==> src/rtl/alu_mult_sequencer.sv <==
`default_nettype none
// ============================================================================
// Module   : alu_mult_sequencer
// Brief    : Shift-and-add 32x32->64 multiplier that borrows the shared ALU
//            adder, one bit per cycle; result exposed as MIPS-style hi/lo.
//            Optional signed support via `define MULT_SIGNED_EN.
// Revision : 1.0 - initial release
// ============================================================================
module alu_mult_sequencer #(
   parameter int         WIDTH   = 32,
   parameter logic [2:0] OP_ADD  = 3'd2,
   parameter logic [2:0] OP_IDLE = 3'd0
) (
   input  logic             clk,
   input  logic             reset,
   input  logic             start,
   input  logic [WIDTH-1:0] mcand,
   input  logic [WIDTH-1:0] mplier,
   input  logic             sgn,
   output logic [WIDTH-1:0] alu_a,
   output logic [WIDTH-1:0] alu_b,
   output logic [2:0]       alu_op,
   input  logic [WIDTH-1:0] alu_res,
   output logic             busy,
   output logic             done,
   output logic [WIDTH-1:0] hi,
   output logic [WIDTH-1:0] lo
);

   localparam int                 c_cnt_w = $clog2(WIDTH);
   localparam logic [c_cnt_w-1:0] c_last  = c_cnt_w'(WIDTH - 1);

   localparam logic [1:0] c_idle = 2'd0;
   localparam logic [1:0] c_run  = 2'd1;
`ifdef MULT_SIGNED_EN
   localparam logic [1:0] c_fix  = 2'd2;
`endif
   localparam logic [1:0] c_done = 2'd3;

   logic [1:0]         r_state;
   logic [1:0]         w_next;
   logic [WIDTH-1:0]   r_hi;
   logic [WIDTH-1:0]   r_lo;
   logic [WIDTH-1:0]   r_mreg;
   logic [c_cnt_w-1:0] r_count;
   logic               w_accept;
   logic               w_last;
   logic               w_carry;
   logic [WIDTH-1:0]   w_mcand_ld;
   logic [WIDTH-1:0]   w_mplier_ld;

   assign w_accept = start && ((r_state == c_idle) || (r_state == c_done));
   assign w_last   = (r_count == c_last);
   // The adder wrapped iff the sum fell below the old partial product.
   assign w_carry  = (alu_res < r_hi);
   assign hi       = r_hi;
   assign lo       = r_lo;

`ifdef MULT_SIGNED_EN
   logic r_neg;
   logic w_neg_ld;

   always_comb begin
      w_mcand_ld  = (sgn && mcand[WIDTH-1])  ? -mcand  : mcand;
      w_mplier_ld = (sgn && mplier[WIDTH-1]) ? -mplier : mplier;
      w_neg_ld    = sgn && (mcand[WIDTH-1] ^ mplier[WIDTH-1]);
   end
`else
   logic w_unused_sgn;

   assign w_unused_sgn = sgn;
   assign w_mcand_ld   = mcand;
   assign w_mplier_ld  = mplier;
`endif

   always_ff @(posedge clk) begin
      if (reset) begin
         r_state <= c_idle;
      end else begin
         r_state <= w_next;
      end
   end

   always_comb begin
      w_next = r_state;
      case (r_state)
         c_idle: if (w_accept) w_next = c_run;
         c_run: begin
            if (w_last) begin
`ifdef MULT_SIGNED_EN
               w_next = c_fix;
`else
               w_next = c_done;
`endif
            end
         end
`ifdef MULT_SIGNED_EN
         c_fix:  w_next = c_done;
`endif
         c_done: w_next = w_accept ? c_run : c_idle;
         default: w_next = c_idle;
      endcase
   end

   always_comb begin
      busy   = 1'b0;
      done   = 1'b0;
      alu_a  = '0;
      alu_b  = '0;
      alu_op = OP_IDLE;
      case (r_state)
         c_run: begin
            busy   = 1'b1;
            alu_a  = r_hi;
            alu_b  = r_lo[0] ? r_mreg : '0;
            alu_op = OP_ADD;
         end
`ifdef MULT_SIGNED_EN
         c_fix:  busy = 1'b1;
`endif
         c_done: done = 1'b1;
         default: ;
      endcase
   end

   always_ff @(posedge clk) begin
      if (reset) begin
         r_hi    <= '0;
         r_lo    <= '0;
         r_mreg  <= '0;
         r_count <= '0;
`ifdef MULT_SIGNED_EN
         r_neg   <= 1'b0;
`endif
      end else if (w_accept) begin
         r_hi    <= '0;
         r_lo    <= w_mplier_ld;
         r_mreg  <= w_mcand_ld;
         r_count <= '0;
`ifdef MULT_SIGNED_EN
         r_neg   <= w_neg_ld;
`endif
      end else if (r_state == c_run) begin
         {r_hi, r_lo} <= {w_carry, alu_res, r_lo[WIDTH-1:1]};
         r_count      <= r_count + 1'b1;
      end
`ifdef MULT_SIGNED_EN
      else if ((r_state == c_fix) && r_neg) begin
         {r_hi, r_lo} <= -{r_hi, r_lo};
      end
`endif
   end

endmodule
`default_nettype wire

==> config.mk <==
export PLATFORM = asap7
export DESIGN_NAME = alu_mult_sequencer
export DESIGN_NICKNAME = d
export VERILOG_FILES = /design/src/rtl/alu_mult_sequencer.sv
export SDC_FILE = /design/constraint.sdc
export NUM_CORES = 1
export LEC_CHECK = 0
export ABC_CLOCK_PERIOD_IN_PS = 230
export BUFFER_PORTS_ARGS = -buffer_cell BUFx2_ASAP7_75t_R
export CORE_ASPECT_RATIO = 1.25
export CORE_UTILIZATION = 50
export CORNER = BC
export DETAILED_ROUTE_END_ITERATION = 8
export HOLD_SLACK_MARGIN = 10.0
export PLACE_DENSITY = 0.84
export REMOVE_ABC_BUFFERS = 1
export SLEW_MARGIN = 15
export SYNTH_ARGS = -nofsm -noshare
export SYNTH_HDL_FRONTEND = slang
export SYNTH_SLANG_ARGS = --single-unit
==> constraint.sdc <==
# times in ps, capacitances in fF
create_clock -name clk -period 230 [get_ports clk]
set_input_delay 23 -clock clk [delete_from_list [all_inputs] [get_ports clk]]
set_output_delay 23 -clock clk [all_outputs]
set_load 5 [all_outputs]
# ---- Word-level counts from Yosys, hierarchy flattened
# Cells that the tools add are included.
dict set report op_classes {
  eq_ne 5
  addsub 1
  n_mux 12
  magnitude_cmp 1
  n_reduce_logical 6
}
# op n
set op_table {}
lappend op_table {{$mux 32} 5}
lappend op_table {{$lt 32x32->1} 1}
lappend op_table {{$mux 2} 3}
lappend op_table {{$pmux 2 s3} 1}
lappend op_table {{$add 5x1->5 const B} 1}
lappend op_table {{$eq 5x5->1 const B} 1}
lappend op_table {{$ne 2x2->1 const B} 2}
lappend op_table {{$mux 1} 3}
lappend op_table {{$eq 2x1->1 const B} 1}
lappend op_table {{$eq 2x2->1 const B} 1}
lappend op_table {{$logic_not 2->1} 1}
lappend op_table {{$reduce_and 2->1} 1}
lappend op_table {{$reduce_bool 2->1} 1}
lappend op_table {{$reduce_or 2->1} 1}
lappend op_table {{$logic_and 1x1->1} 1}
lappend op_table {{$logic_or 1x1->1} 1}
dict set report totals {
  output_inout_bits 133
  regBits 103
  input_bits 100
  word_cells 30
}

# ---- Depth between registers and ports, before layout
# Gate-level depths: netlist (run 1).
dict set report depth {
  depth_word 5
  ltp_mapped 7
  ltp_nobuf 7
}

# ---- Least setup slack after synthesis (run 1)
# Ideal clock, no wire load.
dict set report synth_path {
  kind {flip-flop to output port}
  from {reg r_state[0]}
  to {out alu_b[10]}
  required_time_ps 207.0
  arrival_ps 176.4
  stages_incl_launch_ff 7
  n_path_buf 1
  setup_slack_ps 30.6
  path_cell_list {DFFHQNx1 > INVx2 > NAND2x1 > INVx2 > NAND2x1 > BUFx2 > NOR2x1}
}
dict set report synth_between {
  elab_chain_cells 2
}
# element line_no
set synth_rtl {}
lappend synth_rtl {{start: declaration} 40} ;# logic [1:0] r_state;
lappend synth_rtl {{start signal: assignment} 78} ;# r_state <= c_idle;
lappend synth_rtl {{start signal: assignment} 80} ;# r_state <= w_next;
lappend synth_rtl {{$eq 2x1->1} 111} ;# case (r_state)
lappend synth_rtl {{$mux 32} 111}
lappend synth_rtl {{end: declaration} 21} ;# output logic [WIDTH-1:0] alu_b,
# No other way between the ends.

# ---- Final worst setup path (run 1)
dict set report layout_path {
  from {reg r_state[0]}
  to {out alu_b[6]}
}
# The elaborated chain is that of the path after synthesis.

==> summary.txt, run 1 <==
Floorplan
  • Rows: 51
  • Core ar.: 154 um2
  • Initial Util: 51.1%
  • Die area: about 210 um2
  • IO Pins: approximately 230
  • Die Width: 13.2 um
  • Die H: between 15 and 20 um

Drt
  • Drc violations: 0
  • Initial DRC count: 215
  • WL per Instance: 2.09 um
  • Post-Route WL: 2.31 mm
  • Vias: 7809
  • Vias/cell: between 7 and 8
  • DRT antenna net count: 0
  • Router iterations before antenna repair: 4

Placement
  • Routability Congestion: approximately 0.57
  • Setup WS pre-CTS: about 34 ps
  • PortBufs: about 230
  • HPWL after DPL: 1.42 mm

Logic synthesis
  • XOR/XNOR share of the synthesized area: under 10%
  • Simple-gate share of the synthesized area: 19.2%
  • Syn avg cell area: 0.126 um2
  • Seq cells post-synth: 103
  • Cell variety after synth: 32
  • Synthesized netlist cell count: 624
  • Yosys warns: 1
  • Area leader, netlist: DFFHQNx1
  • Main combinational cell family by area after synthesis: compound AO/OA/AOI/OAI gates
  • Synth area leaders: DFFHQNx1 38%, OA211x2 11%, AND3x1 7.7%, BUFx2 5.0%, AO32x1 4.9%
  • Compound-gate portion of the synthesized area: 27.6%
  • Adder-cell share of the synthesized area: 0.668%
  • Yosys top cell area share: about two fifths
  • Area of the mapped netlist: ~80 um2
  • Seq/Total Area, Yosys: 38.2%

Clock network
  • Worst skew pair latency: about 49 ps
  • Clock Sinks: 103
  • Clock transition at path regs: between 20 and 25 ps
  • H-tree depth: 3
  • Clock Tree Root: BUFx4
  • Clock tree from TritonCTS: done
  • Total CTS buffers: 9
  • CTS max path bufs: 2

Hold path
  • Worst min-delay path class: in -> reg
  • Worst hold path depth: 4

Layout
  • Fraction of layout cells with a size suffix above 1: 58.9%
  • Most common cell after layout, fill and taps aside: BUFx2
  • Fin util: ~73%
  • Most frequent cells in the layout: 386 x BUFx2, 102 x DFFHQNx1, 73 x OA211x2, 71 x INVx1, 69 x AND3x1
  • # nets final: ~1100
  • # diodes: 0
  • Layout fillers: 666
  • P&R area growth vs syn: 42.0%

Timing
  • Fin Setup TNS: -0.205 ps
  • Setup ws final: -0.205 ps
  • Final Skew: 3.51 ps
  • Fin Hold WS: 12.0 ps
  • Unrepaired setup endpoints after global routing: yes
  • # setup viols final: 1
  • Least-Margin Pin Slew: 101 ps
  • Fmax: 4.34 GHz
  • Final Critical Period: 230 ps
  • Slew Limit Headroom: between 60% and 70%
  • Final period util: 100%
  • Max Transition Viols Final: 0
  • Final Hold Fails: 0

Critical path
  • Crit path launch type: flop
  • Critical Path RT: roughly 210 ps
  • Critical Path, Cell by Cell: INVx2 > NAND2x2 > INVx4 > NAND2x2 > BUFx12f > NOR2x1 > BUFx3
  • Critical-path top delay cell: DFFHQNx1
  • Crit path max fanout: 16
  • Worst Path Arrival: a little over 200 ps
  • Crit-path max cell delay: 44 ps
  • R2R cell count: 7
  • Setup Crit Path Kind: reg -> out
  • CP most frequent cell: NAND2x2
  • Critical Path Sink Type: output pin

Power
  • Worst VDD drop: ~0.0089 V
  • Sw Ratio: 30.1%
  • Clk network pwr share: 23.5%
  • Switch Pwr: slightly above 0.5 mW
  • Leak: 71.4 nW
  • Pwr per Cell Area: about 15000 mW/mm2
  • Overall power: ~1.7 mW
  • Pint: 1.17 mW
  • Power share of the combinational group: between 30 and 40%
  • Share of total power in sequential cells: 45.9%

Outcome
  • Violated checks: negative setup slack
  • Outcome: finished, violations left

Global routing
  • Largest net degree at the start of global routing: between 90 and 100
  • Vias in the first global route: 7365
  • First-pass GRT wire length: 3.55 mm
  • GRT overflow: 0
  • All-Layer GR Usage: 12.6%

Job
  • Max_cap viols: 0
[state kept, by name (all words and copies together) (netlist names)]
signal	count
r_state	2
hi	32
lo	32
r_mreg	32
r_count	5
[synth_stat cells]
cell,count
OA211x2,73
NAND2x1,39
OR4x1,3
AND3x1,69
AO21x1,33
BUFx2,54
OA21x2,35
MAJx2,4
AND5x1,3
OR2x4,1
AND2x2,9
INVx1,71
AO211x2,1
NOR2x1,32
AND4x1,3
OAI21x1,3
AO32x1,33
XOR2x2,17
BUFx3,2
NOR2x2,1
INVx2,2
TIELOx1,1
OR3x1,2
AO221x1,6
AO22x1,8
AOI21x1,3
XOR2x1,5
DFFHQNx1,103
AND3x4,1
BUFx6f,1
OR2x2,5
XNOR2x2,1
[worst max-delay path: cells and delay by family (launching register included)]
family	cells	cell delay, ps
buffers and inverters	4	57
DFF	1	44
and+or+nand+nor	3	41
[cell type report]
class                           count  area, um2  area share (%)
Tie cell                            2     0.0875          0.0784
Sequential cell                   103       30.0            26.9
Timing Repair Buffer              417       32.2            28.8
Inverter                           73       3.25            2.91
Tap cell                          102       2.97            2.67
Multi-Input combinational cell    390       41.4            37.1
Clock buffer                       15       1.68            1.50
[routing by layer]
layer / global-route usage, % / routed length [um] / up-vias
M3: 26.5 / 1150 / 705
M6: 0 / 0 / 0
M4: 5.70 / 342 / 105
M2: 25.3 / 731 / 4071
M5: 3.82 / 87 / 0
M7: 0 / 0 / -
M1: - / - / 2928
[power groups by stage]
| stage | sequential (mW) | clock [mW] | combinational (mW) |
|---|---|---|---|
| after floorplan | 0.790 | 0 | 0.327 |
| after global placement | 0.792 | 0 | 0.426 |
| after detailed placement | 0.793 | 0 | 0.432 |
| after CTS | 0.767 | 0.393 | 0.496 |
| after global routing | 0.771 | 0.409 | 0.528 |
| final | 0.769 | 0.393 | 0.512 |
[worst paths after layout]
check | slack, ps | to | from
worst max-delay path | -0.2 | alu_b[6] | r_state[0]
worst min-delay path | 12 | lo[18] | mplier[18]
worst max register to register | 2 | lo[21] | r_state[1]
worst min register to register | 46 | r_count[3] | r_count[3]
[through the flow]
| stage | instance area, um2 | cells |
|---|---|---|
| floorplan | 74.4 | 568 |
| global placement | 95.5 | 909 |
| detailed placement | 95.5 | 909 |
| CTS | 110 | 1090 |
| global route | 112 | 1102 |
| finish | 112 | 1102 |
[kinds of logic after synthesis]
family / Yosys count
simple gates: 168
compound gates: 195
flops: 103
buf+inv: 130
xor+xnor: 23
fa+ha+maj: 4
other cells: 1
[what timing repair did]
action,4_1_cts,5_1_grt
pin swaps,0,2
hold endpoints to repair,97,7
setup buffers,3,4
cloned,1,1
endpoints found under the setup margin,60,54
gates resized for setup,9,34
hold buffers,162,7
(Power assumes the default switching activity.)
==> run 2, diff against run 1 <==
--- a/config.mk
+++ b/config.mk
@@ -10,6 +10,7 @@
 export CORE_ASPECT_RATIO = 1.25
 export CORE_UTILIZATION = 50
 export CORNER = BC
+export CTS_BUF_LIST = BUFx4_ASAP7_75t_R BUFx8_ASAP7_75t_R BUFx16f_ASAP7_75t_R
 export DETAILED_ROUTE_END_ITERATION = 8
 export HOLD_SLACK_MARGIN = 10.0
 export PLACE_DENSITY = 0.84
==> summary.txt, run 2 (synthesis gave the netlist of run 1 again) <==
Layout
  • Most frequent cells in the layout: 382 x BUFx2, 102 x DFFHQNx1, 73 x OA211x2, 71 x INVx1, 69 x AND3x1
  • # nets final: 1096 (unchanged)
  • Most common cell after layout, fill and taps aside: BUFx2
  • P&R area growth vs syn: 41.8%
  • Fraction of layout cells with a size suffix above 1: 59.0% (+0.10 points)
  • Non-Filler Instances: 1102 (unchanged)
  • # diodes: 0 (unchanged)

Clock network
  • H-tree depth: 3 (unchanged)
  • CTS max path bufs: 2 (unchanged)
  • Clock tree from TritonCTS: done
  • Total CTS buffers: 9 (unchanged)
  • Clock transition at path regs: 23 ps (about the same)
  • Clock Sinks: 103 (unchanged)
  • Clock Tree Root: BUFx4
  • Worst skew pair latency: 50 ps (about the same)

Timing
  • Final period util: 109% (+8.6 points)
  • Slew Limit Headroom: 52.5% (-16 points)
  • Setup ws final: -20.0 ps (-19.8 ps)
  • # setup viols final: 36 (+35)
  • Final Skew: 3.87 ps (+0.364 ps)
  • Fin Hold WS: 11.9 ps (-0.0600 ps)
  • Fmax: 4.00 GHz (-7.9%)
  • Unrepaired setup endpoints after global routing: yes
  • Final Critical Period: 250 ps (+19.8 ps)
  • Final Hold Fails: 0 (unchanged)
  • Max Transition Viols Final: 0 (unchanged)
  • Least-Margin Pin Slew: 152 ps (+51.2 ps)

Critical path
  • Critical Path Sink Type: flop
  • Crit path max-delay family: buffers and inverters
  • Setup Crit Path Kind: reg -> reg
  • Worst Path Arrival: 291 ps (+84 ps)
  • Crit path max fanout: 81 (+65)
  • Critical-path top delay cell: DFFHQNx2
  • Crit path launch type: flop
  • CP most frequent cell: BUFx3
  • Crit-path max cell delay: 49 ps (+5 ps)
  • CP Buf/Inv Count: 3 (-1)
  • Critical Path, Cell by Cell: BUFx3 > BUFx3 > AND2x2 > OAI21x1 > BUFx24 > AND3x1 > OA21x2
  • Critical Path RT: 271 ps (+64 ps)

Global routing
  • All-Layer GR Usage: 12.7% (+0.062 points)
  • First-pass GRT wire length: 3.56 mm (+0.39%)
  • GR Layer Usage M3: 26.7% (+0.23 points)
  • M4 GRT Util: 5.66% (-0.037 points)
  • Largest net degree at the start of global routing: 96 (unchanged)
  • Gr busiest metal: M3
  • GRT overflow: 0 (unchanged)
  • M2 Use GR: 25.5% (+0.14 points)
  • Vias in the first global route: 7355 (-0.14%)

Power
  • Worst VDD drop: 0.00936 V (+5.0%)
  • Pwr per Cell Area: 14700 mW/mm2 (-2.1%)
  • Leak: 71.3 nW (-0.20%)
  • Clk network pwr share: 21.6% (-1.9 points)
  • Sw Ratio: 30.7% (+0.58 points)
  • Pint: 1.14 mW (-3.0%)
  • Switch Pwr: 0.502 mW (-0.30%)
  • Share of total power in sequential cells: 47.0% (+1.1 points)
  • Power share of the combinational group: 31.4% (+0.8 points)

Floorplan
  • Core ar.: 154 um2 (unchanged)
  • Initial Util: 51.1% (unchanged)
  • IO Pins: 233 (unchanged)
  • Die Width: 13.2 um (unchanged)
  • Die H: 16.0 um (unchanged)
  • Die area: 212 um2 (unchanged)
  • Rows: 51 (unchanged)

Drt
  • Vias: 7731 (-1.0%)
  • Post-Route WL: 2.31 mm (about the same)
  • DRT antenna net count: 0 (unchanged)
  • Drc violations: 0 (unchanged)
  • WL per Instance: 2.09 um (about the same)
  • Initial DRC count: 196 (-8.8%)
  • Vias/cell: 7.02 (-1.0%)
  • Router iterations before antenna repair: 4 (unchanged)

Outcome
  • Outcome: finished, violations left
  • Violated checks: negative setup slack

Placement
  • Setup WS pre-CTS: 34.3 ps (unchanged)
  • Routability Congestion: 0.567 (unchanged)
  • HPWL after DPL: 1.42 mm (unchanged)
  • Post-Place Cells: 909 (unchanged)
  • PortBufs: 229 (unchanged)

Job
  • Max_cap viols: 0 (unchanged)

Hold path
  • Worst min-delay path class: in -> reg
==> run 2: changes by cell type in the layout (fill, tap and decap cells not counted), sizes merged <==
| cell | delta |
|---|---|
| INV | +2 |
| BUF | -2 |
==> run 2: routing by layer <==
layer  wire length [um]  up-vias
M7                    0        -
M6                    2        0
M5                   84        2
M4                  324      102
M3                 1160      659
M2                  739     4039
M1                    -     2929
==> run 2: final timing paths <==
check	start	to	slack, ps	depth (start not counted)
min reg2reg	r_count[2]	r_count[2]	47	2
max	r_state[1]	lo[22]	-20	7
max reg2reg	r_state[1]	lo[22]	-20	7
min	mplier[18]	lo[18]	12	4
==> run 2: tightest hold or removal path: cells and delay by family <==
family / cells / cell delay [ps]
buf+inv: 2 / 22
compound gates: 2 / 29
==> run 2: layout make-up <==
cell class                 instances  area, um2
tie                                2     0.0875
inverter                          73       3.25
tap                              102       2.97
multi-input combinational        390       41.5
clock buffer                      13       1.33
fill                             659       42.4
timing repair buffer             417       32.2
sequential                       103       30.0
clock inverter                     2      0.117
==> run 2: power by group through the flow <==
| stage | Clock, mW | Combinational (mW) | Sequential [mW] |
|---|---|---|---|
| global route | 0.373 | 0.529 | 0.771 |
| CTS | 0.356 | 0.497 | 0.767 |
| floorplan | 0 | 0.327 | 0.790 |
| finish | 0.354 | 0.514 | 0.769 |
| global placement | 0 | 0.426 | 0.792 |
| detailed placement | 0 | 0.432 | 0.793 |
==> run 2: per-stage QoR <==
stage	instance area (um2)	power [mW]	util, %	TNS [ps]
floorplan	74.4	1.12	-	-47838
global placement	95.5	1.22	62.1	0
detailed placement	95.5	1.23	62.1	0
CTS	109	1.62	71.1	0
global route	111	1.67	72.4	-86.8
finish	111	1.64	72.4	-517
==> run 2: timing repair <==
item	in CTS	in global routing
setup endpoints to repair	60	56
setup buffers	3	4
pin swaps	0	2
gates cloned	1	1
hold buffers	163	6
hold endpoints to repair	97	6
resized for setup	9	37
